[config.mk]
export PLATFORM = ihp-sg13g2
export DESIGN_NAME = bcd_display_ctrl
export DESIGN_NICKNAME = d
export VERILOG_FILES = /design/src/rtl/bcd_display_ctrl.sv
export SDC_FILE = /design/constraint.sdc
export NUM_CORES = 1
export LEC_CHECK = 0
export ABC_AREA = 1
export BUFFER_PORTS_ARGS = -buffer_cell sg13g2_buf_2
export CORE_MARGIN = 25
export CORE_UTILIZATION = 35
export CTS_BUF_LIST = sg13g2_buf_8
export DETAILED_ROUTE_END_ITERATION = 8
export GPL_ROUTABILITY_DRIVEN = 0
export PLACE_DENSITY = 0.59
export SYNTH_ARGS = -nofsm -noshare
export SYNTH_HDL_FRONTEND = slang
export SYNTH_SLANG_ARGS = --single-unit
[constraint.sdc]
create_clock -name clock -period 3 [get_ports clock]
set_clock_uncertainty 0.05 [all_clocks]
set_input_delay 0.3 -clock clock [delete_from_list [all_inputs] [get_ports clock]]
set_output_delay 0.3 -clock clock [all_outputs]
set_load 0.01 [all_outputs]
[src/rtl/bcd_display_ctrl.sv]
`default_nettype none
// +----------------------------------------------------------------------------+
// | Module  : bcd_display_ctrl                                                 |
// | Purpose : sequential binary-to-BCD (double dabble) controller that commits |
// |           eight BCD digits and a blank mask atomically for a 7-seg decoder |
// | Option  : BCD_LZ_BLANK_EN enables leading-zero suppression on commit       |
// | Rev     : 1.0                                                              |
// +----------------------------------------------------------------------------+

module bcd_display_ctrl #(
   parameter int WIDTH = 26
) (
   input  logic             clock,
   input  logic             reset,
   input  logic             start,
   input  logic [WIDTH-1:0] value,
   output logic             busy,
   output logic             done,
   output logic [3:0]       BCD7,
   output logic [3:0]       BCD6,
   output logic [3:0]       BCD5,
   output logic [3:0]       BCD4,
   output logic [3:0]       BCD3,
   output logic [3:0]       BCD2,
   output logic [3:0]       BCD1,
   output logic [3:0]       BCD0,
   output logic [7:0]       blank
);

   localparam int CW = $clog2(WIDTH + 1);

   typedef enum logic [1:0] {
      S_IDLE    = 2'd0,
      S_CONVERT = 2'd1,
      S_COMMIT  = 2'd2
   } state_t;

   state_t           r_state;
   state_t           w_next;
   logic [WIDTH-1:0] r_shift;
   logic [31:0]      r_acc;
   logic [31:0]      w_adj;
   logic [CW-1:0]    r_cnt;
   logic [31:0]      r_digits;
   logic [7:0]       r_blank;
   logic [7:0]       w_blank;
   logic             r_done;

   // add-3 correction on every nibble that would overflow past 9 when doubled
   generate
      for (genvar i = 0; i < 8; i++) begin : g_adj
         assign w_adj[4*i +: 4] = (r_acc[4*i +: 4] >= 4'd5) ? (r_acc[4*i +: 4] + 4'd3)
                                                             : r_acc[4*i +: 4];
      end
   endgenerate

`ifdef BCD_LZ_BLANK_EN
   logic [7:1] w_zero;

   generate
      for (genvar i = 1; i < 8; i++) begin : g_zero
         assign w_zero[i] = (r_acc[4*i +: 4] == 4'd0);
      end
      // a digit is dark only if it and every digit above it are zero
      for (genvar i = 1; i < 7; i++) begin : g_lz_chain
         assign w_blank[i] = w_blank[i+1] & w_zero[i];
      end
   endgenerate

   assign w_blank[7] = w_zero[7];
   assign w_blank[0] = 1'b0;
`else
   assign w_blank = 8'h00;
`endif

   always_ff @(posedge clock or posedge reset) begin
      if (reset) begin
         r_state <= S_IDLE;
      end else begin
         r_state <= w_next;
      end
   end

   always_comb begin
      w_next = r_state;
      case (r_state)
         S_IDLE:    if (start) w_next = S_CONVERT;
         S_CONVERT: if (r_cnt == CW'(1)) w_next = S_COMMIT;
         S_COMMIT:  w_next = S_IDLE;
         default:   w_next = S_IDLE;
      endcase
   end

   always_ff @(posedge clock or posedge reset) begin
      if (reset) begin
         r_shift  <= '0;
         r_acc    <= '0;
         r_cnt    <= '0;
         r_digits <= '0;
         r_blank  <= 8'hFF;
         r_done   <= 1'b0;
      end else begin
         r_done <= 1'b0;
         case (r_state)
            S_IDLE: begin
               if (start) begin
                  r_shift <= value;
                  r_acc   <= '0;
                  r_cnt   <= CW'(WIDTH);
               end
            end
            S_CONVERT: begin
               {r_acc, r_shift} <= {w_adj, r_shift} << 1;
               r_cnt            <= r_cnt - CW'(1);
            end
            S_COMMIT: begin
               r_digits <= r_acc;
               r_blank  <= w_blank;
               r_done   <= 1'b1;
            end
            default: ;
         endcase
      end
   end

   assign busy  = (r_state != S_IDLE);
   assign done  = r_done;
   assign blank = r_blank;
   assign BCD7  = r_digits[31:28];
   assign BCD6  = r_digits[27:24];
   assign BCD5  = r_digits[23:20];
   assign BCD4  = r_digits[19:16];
   assign BCD3  = r_digits[15:12];
   assign BCD2  = r_digits[11:8];
   assign BCD1  = r_digits[7:4];
   assign BCD0  = r_digits[3:0];

endmodule

`default_nettype wire

==> out/results.tsv, run 1 <==
stage	metric	value	unit
min_path	min_to	r_shift[0]$_DFFE_PP0P_	
clock_network	numCtsBuffers	17	
clock_network	cts_tree	done	
critical_path	r2r-start	r_state[0]$_DFFE_PP0P_	
cells_and_area	regArea	0.00485	mm²
drt	drt-initial-drc-count	158	
critical_path	critPathLaunchType	register	
synthesis	syn_nets	553	
clock_network	postCtsSetupBuffers	0	
synthesis	seq_area_frac_synth	56.7	%
cells_and_area	final_nets	661	
cells_and_area	drive_gt1_share	17.3	%
grt	grt_start_max_net_pins	17	
power	power_frac_comb	25.9	%
min_path	holdCritPathClass	in2reg	
power	sw_frac_of_total	27.0	%
timing	maxSlewViolCount	0	
floorplanning	die-area	0.0425	mm²
critical_path	ff2ff_path_depth	5	
drt	vias_per_cell	5.64	
run_status	violations	fanout limit	
power	pwr-share-seq	58.3	%
critical_path	cp_max_fo	8	
critical_path	r2r_setup_slack	1520	ps
drt	route.antenna.remaining_nets	0	
clock_network	clk_latency	230	ps
grt	use_metal2	11.5	%
synthesis	yosysWarnings	1	
floorplanning	core_area	0.0235	mm²
critical_path	critPathKind	reg2reg	
grt	grt_pass1_wl	24300	µm
timing	hold_viol	0	
critical_path	cp-end-kind	register	
grt	grt_pass1_vias	3834	
run_status	status	complete, but fails checks	
clock_network	cts.root.buffer_cell	buf_8	
drt	drt-total-wl	15200	µm
drt	vias	3628	
cells_and_area	n_fill_cell	1498	
critical_path	worstPathRequired	3050	ps
floorplanning	rows	40	
synthesis	synth_cell_types	23	
place	numPortBuffers	70	
synthesis	synthCells	524	
timing	relSlewSlack	77.6	%
timing	setup_viol	0	
cells_and_area	syn_to_final_growth	11.3	%
power	clockPowerShare	15.9	%
floorplanning	die-width	206	µm
floorplanning	num_tap_cells	0	
timing	min_period	1480	ps
timing	setup_tns	0	ps
clock_network	clk_pin_slew_worst_paths	30	ps
clock_network	clock-sinks	99	
synthesis	syn_area_per_cell	16.3	µm²
cells_and_area	fin_util	40.5	%
drt	wl_per_cell	23.7	µm
synthesis	synth_seq_cells	99	
power	p_sw	1.29	mW
cells_and_area	n_antenna_cell	0	
grt	busiest_layer	Metal2	
power	p_total	4.79	mW
timing	fanout_violations	1	
place	dp.final_hpwl	11900	µm
floorplanning	initial_core_util	36.4	%
floorplanning	ioPinCount	71	
clock_network	htree_levels	4	
synthesis	yosys_most_used_dff	dfrbpq_1	
timing	rsz0062_at_grt	false	
power	ir_drop	7.78	mV
floorplanning	die_h	206	µm
min_path	hp-start	value[0]	
clock_network	ctsHoldBuffers	0	
clock_network	cts_resized	0	
grt	grt_usage	4.95	%
critical_path	critPathArrivalTime	1540	ps
timing	fin_crit_sh	49.5	%
power	p_per_area	503	mW/mm²
synthesis	yosys.area.top_type	dfrbpq_1	
drt	drt-pass1-iter-count	4	
synthesis	synthTopCellsByCount	nand2_1 (109), dfrbpq_1 (99), inv_1 (65)	
critical_path	r2r_end	r_cnt[2]$_DFFE_PP0P_	
grt	grt_use_metal4	0	%
grt	antenna_found_initial	0	
synthesis	synth.most_common_cell	nand2_1	
synthesis	synthTopCellsByArea	dfrbpq_1 (57%), nand2_1 (9.3%), o21ai_1 (6.8%), inv_1 (4.1%), a21oi_1 (3.7%)	
clock_network	clock_path_buffers	2	
synthesis	synth_top_area_share	56.7	%
power	internal_power	3.50	mW
grt	gr-usage-metal3	8.58	%
synthesis	synth_area	0.00855	mm²
power	power.leakage	915	nW
job	cap_violations	0	
timing	max_freq	673	MHz
grt	grt_overflow	0	
min_path	hold_path_depth	3	
drt	drc	0	
timing	worst_slew_pin_slew	560	ps
cells_and_area	multi_input_area	0.00274	mm²
layout make-up:
class                   instances  share of cell area (%)
multi-input cells             318                    28.8
clock inverters                13                   0.744
inverters                      76                    4.82
flip-flops and latches         99                    51.0
repair buffers                120                    10.5
clock buffers                  17                    4.21
layout by cell type (no fill, tap or decap):
master    Yosys  routed
nor4_1        1       1
inv_8         2       2
buf_8        11      17
inv_1        65      78
inv_4         1       1
a21oi_1      35      35
a22oi_1      25      25
o21ai_1      64      64
and2_1        1       1
xnor2_1       8       8
nand3_1      24      24
nor2_1       35      35
nand2_2      10      10
nor3_1        1       1
nand2_1     109     109
nand2b_1      2       2
dfrbpq_1     99      99
buf_1         8      50
buf_2         4      70
nor2_2        3       3
inv_2         8       8
logic make-up (layout without fill, tap and decap cells):
| logic type | Yosys count | count (layout) | synth area share, % |
|---|---|---|---|
| buf+inv | 107 | 226 | 11.2 |
| simple gates | 186 | 186 | 17.0 |
| flops | 99 | 99 | 56.7 |
| compound gates | 124 | 124 | 13.7 |
| xor+xnor | 8 | 8 | 1.36 |
critical path: stages, from the launching register on:
cell,delay [ps]
dfrbpq_1,220
o21ai_1,470
buf_1,270
buf_1,180
a21oi_1,70
o21ai_1,90
state kept, by name, summed over array words and instances, names as in the netlist:
| register | flops |
|---|---|
| r_cnt | 5 |
| r_acc | 32 |
| blank | 1 |
| r_digits | 32 |
| done | 1 |
| r_shift | 26 |
| r_state | 2 |
worst max path at each step:
stage                      startpoint                     end  slack [ps]
2_1_floorplan                   reset    blank[6]$_DFFE_PP1P_         740
3_3_place_gp                    start    r_cnt[2]$_DFFE_PP0P_        1400
3_5_place_dp                    start    r_cnt[2]$_DFFE_PP0P_        1340
4_1_cts        r_state[0]$_DFFE_PP0P_    r_cnt[2]$_DFFE_PP0P_        1470
5_1_grt        r_state[0]$_DFFE_PP0P_  r_shift[2]$_DFFE_PP0P_        1340
6_report       r_state[0]$_DFFE_PP0P_    r_cnt[2]$_DFFE_PP0P_        1520
stage by stage:
stage / area, µm² / instances / setup WS, ps / hold slack [ps]
global route: 9520 / 643 / 1340 / 178
floorplan: 8550 / 524 / 737 / 209
global placement: 9040 / 613 / 1400 / 226
detailed placement: 9040 / 613 / 1340 / 227
CTS: 9520 / 643 / 1470 / 181
finish: 9520 / 643 / 1520 / 198
layer usage:
layer / up-vias / wire, µm
Metal1: 1992 / -
Metal2: 1618 / 7930
Metal3: 18 / 7230
Metal4: 0 / 69
Metal5: - / 0
power by group through the flow:
stage	clock network, mW	registers, mW	logic, mW
2_1_floorplan	0	2.80	0.933
3_3_place_gp	0	2.80	1.22
3_5_place_dp	0	2.81	1.26
4_1_cts	0.782	2.80	1.27
5_1_grt	0.832	2.84	1.43
6_report	0.760	2.79	1.24
Power figures use the tool's default switching activity.
==> run 2: changes to the inputs <==
--- a/config.mk
+++ b/config.mk
@@ -5,14 +5,14 @@
 export SDC_FILE = /design/constraint.sdc
 export NUM_CORES = 1
 export LEC_CHECK = 0
-export ABC_AREA = 1
+export ABC_AREA = 0
 export BUFFER_PORTS_ARGS = -buffer_cell sg13g2_buf_2
 export CORE_MARGIN = 25
 export CORE_UTILIZATION = 35
 export CTS_BUF_LIST = sg13g2_buf_8
 export DETAILED_ROUTE_END_ITERATION = 8
 export GPL_ROUTABILITY_DRIVEN = 0
-export PLACE_DENSITY = 0.59
+export PLACE_DENSITY = 0.61
 export SYNTH_ARGS = -nofsm -noshare
 export SYNTH_HDL_FRONTEND = slang
 export SYNTH_SLANG_ARGS = --single-unit
==> constraint.sdc (replaced) <==
create_clock -name clock -period 1.3 [get_ports clock]
set_clock_uncertainty 0.05 [all_clocks]
set_input_delay 0.13 -clock clock [delete_from_list [all_inputs] [get_ports clock]]
set_output_delay 0.13 -clock clock [all_outputs]
set_load 0.01 [all_outputs]
==> out/results.tsv, run 2 <==
stage	metric	value	unit
synthesis	synth_seq_cells	99	
synthesis	synth_cell_types	22	
critical_path	ff2ff_path_depth	6	
timing	rsz0062_at_grt	false	
floorplanning	rows	40	
clock_network	ctsHoldBuffers	0	
drt	wl_per_cell	25.7	µm
timing	whs	49.2	ps
cells_and_area	n_fill_cell	1457	
drt	vias	3536	
floorplanning	ioPinCount	71	
power	p_per_area	1110	mW/mm²
grt	grt_pass1_vias	3634	
synthesis	synth_top_area_share	57.8	%
cells_and_area	reg.largest.list	r_acc (32), r_digits (32), r_shift (26)	
power	ir_drop	6.54	mV
run_status	violations	fanout limit	
drt	wl_metal4	380	µm
place	place_area	0.00911	mm²
floorplanning	die-area	0.0420	mm²
timing	relSlewSlack	89.8	%
critical_path	path_cells	inv_1 -> o21ai_1 -> buf_1 -> buf_1 -> o21ai_1 -> nand2_1	
floorplanning	die_h	205	µm
floorplanning	initial_core_util	36.0	%
critical_path	crit_slowest_cell	dfrbpq_1	
clock_network	clk_pin_slew_worst_paths	30	ps
drt	drt-pass1-iter-count	4	
floorplanning	num_tap_cells	0	
clock_network	cts.root.buffer_cell	buf_8	
critical_path	critical-path-top-delay-family	buffers and inverters	
cells_and_area	drive_gt1_share	17.1	%
synthesis	yosys_most_used_dff	dfrbpq_1	
drt	vias_per_cell	6.04	
timing	setup_viol	0	
min_path	holdCritPathClass	in2reg	
synthesis	synthCells	455	
synthesis	synth.most_common_cell	dfrbpq_1	
grt	grt_pass1_wl	23900	µm
critical_path	cp-end-kind	register	
critical_path	path_buf_inv	3	
grt	grt_overflow	0	
timing	worst_slew_pin_slew	256	ps
timing	setup_tns	0	ps
cells_and_area	fin_util	41.1	%
timing	fanout_violations	1	
critical_path	critPathKind	reg2reg	
job	cap_violations	0	
critical_path	worst-path-stages	6	
place	pre_cts_slack	160	ps
place	dp.final_hpwl	11400	µm
critical_path	critPathArrivalTime	1220	ps
cells_and_area	n_antenna_cell	0	
synthesis	yosys.area.top_type	dfrbpq_1	
place	dpl.cell_count	555	
critical_path	critPathLaunchType	register	
min_path	hold_path_depth	3	
drt	drt-initial-drc-count	185	
cells_and_area	finalNonFillerCells	585	
run_status	status	complete, but fails checks	
power	power.leakage	904	nW
critical_path	slowest_delay	230	ps
clock_network	clk_latency	230	ps
floorplanning	core_area	0.0233	mm²
critical_path	cp_max_fo	8	
synthesis	syn_area_per_cell	18.4	µm²
timing	hold_viol	0	
cells_and_area	final_cell_mix	dfrbpq_1 (99), buf_2 (78), nand2_1 (59), o21ai_1 (59), buf_1 (50)	
grt	antenna_found_initial	0	
timing	fin_crit_sh	88.8	%
floorplanning	die-width	205	µm
timing	maxSlewViolCount	0	
cells_and_area	final_nets	603	
critical_path	worstPathRequired	1370	ps
grt	grt_usage	4.99	%
drt	drc	0	
clock_network	numCtsBuffers	17	
power	p_total	10.7	mW
cells_and_area	syn_to_final_growth	14.2	%
clock_network	clock_path_buffers	2	
synthesis	synthTopCellsByCount	dfrbpq_1 (99), nand2_1 (59), o21ai_1 (59)	
timing	max_freq	867	MHz
timing	min_period	1150	ps
drt	wl_metal2	7590	µm
synthesis	yosysWarnings	1	
drt	dr_wl_metal3	7090	µm
grt	grt_start_max_net_pins	17	
clock_network	clock-sinks	99	
timing	final.setup.worst_slack	146	ps
cells_and_area	fin_area	0.00958	mm²
clock_network	htree_levels	4	
synthesis	seq_area_frac_synth	57.8	%
drt	route.antenna.remaining_nets	0	
synthesis	synthTopCellsByArea	dfrbpq_1 (58%), mux2_1 (7.4%), o21ai_1 (6.4%), nand2_1 (5.1%), a22oi_1 (4.0%)	
cells_and_area	final_common_cell	dfrbpq_1	
clock_network	postCtsSetupBuffers	0	
clock_network	cts_tree	done	
drt	drt-total-wl	15100	µm
clock_network	cts_resized	0	
place	numPortBuffers	70	
synthesis	synth_area	0.00839	mm²
synthesis	syn_nets	484	
[run 2: cell count changes in the layout (fill, tap and decap cells not counted), sizes merged, moves of 5 or more]
cell   previous run  this run
a22oi            25        31
nor2             38        20
buf             137       148
nand3            24        11
and2              1        23
a21oi            35        24
inv              89        40
or2               0         8
o21ai            64        59
nand2           119        59
nor3              1        10
mux2              0        34
[run 2: path summary, 6_finish.rpt]
| path | from | end | slack, ps |
|---|---|---|---|
| min in group asynchronous | reset | r_acc[7]$_DFFE_PP0P_ | 130 |
| max | r_state[1]$_DFFE_PP0P_ | r_acc[3]$_DFFE_PP0P_ | 150 |
| min | value[19] | r_shift[19]$_DFFE_PP0P_ | 50 |
| min reg2reg | blank[6]$_DFFE_PP1P_ | blank[6]$_DFFE_PP1P_ | 230 |
| max reg2reg | r_state[1]$_DFFE_PP0P_ | r_acc[3]$_DFFE_PP0P_ | 150 |
| max in group asynchronous | reset | r_shift[11]$_DFFE_PP0P_ | 550 |
[run 2: tightest hold or removal path, cell delays in order]
cell and delay (ps):
buf_2 60, a21oi_1 70, o21ai_1 50
[run 2: layer usage]
metal | part of all wire (%) | GRT usage (%)
Metal5 | 0.027 | 0
Metal4 | 2.5 | 0.0944
Metal3 | 47 | 8.45
Metal2 | 50 | 11.7
[run 2: layout make-up]
| class | count | area, µm² | area share, % |
|---|---|---|---|
| Sequential cell | 99 | 4850 | 50.6 |
| Multi-Input combinational cell | 298 | 2980 | 31.1 |
| Timing Repair Buffer | 131 | 1130 | 11.8 |
| Clock buffer | 17 | 401 | 4.18 |
| Inverter | 27 | 149 | 1.55 |
| Clock inverter | 13 | 70.8 | 0.738 |
[run 2: kinds of logic (layout without fill, tap and decap cells)]
group                  after synthesis  after routing  share of synthesized area, %
AND/OR/NAND/NOR                    140            140                          13.5
AO/OA/AOI/OAI                      117            117                          13.4
flip-flops                          99             99                          57.8
buffers and inverters               58            188                          6.66
multiplexers                        34             34                          7.35
XOR/XNOR                             7              7                          1.21
[run 2: report_power, final]
part / total [mW] / internal, mW / switching [mW]
logic: 2.68 / 1.27 / 1.40
registers: 6.24 / 5.61 / 0.626
clock network: 1.76 / 0.984 / 0.776
total: 10.7 / 7.87 / 2.81
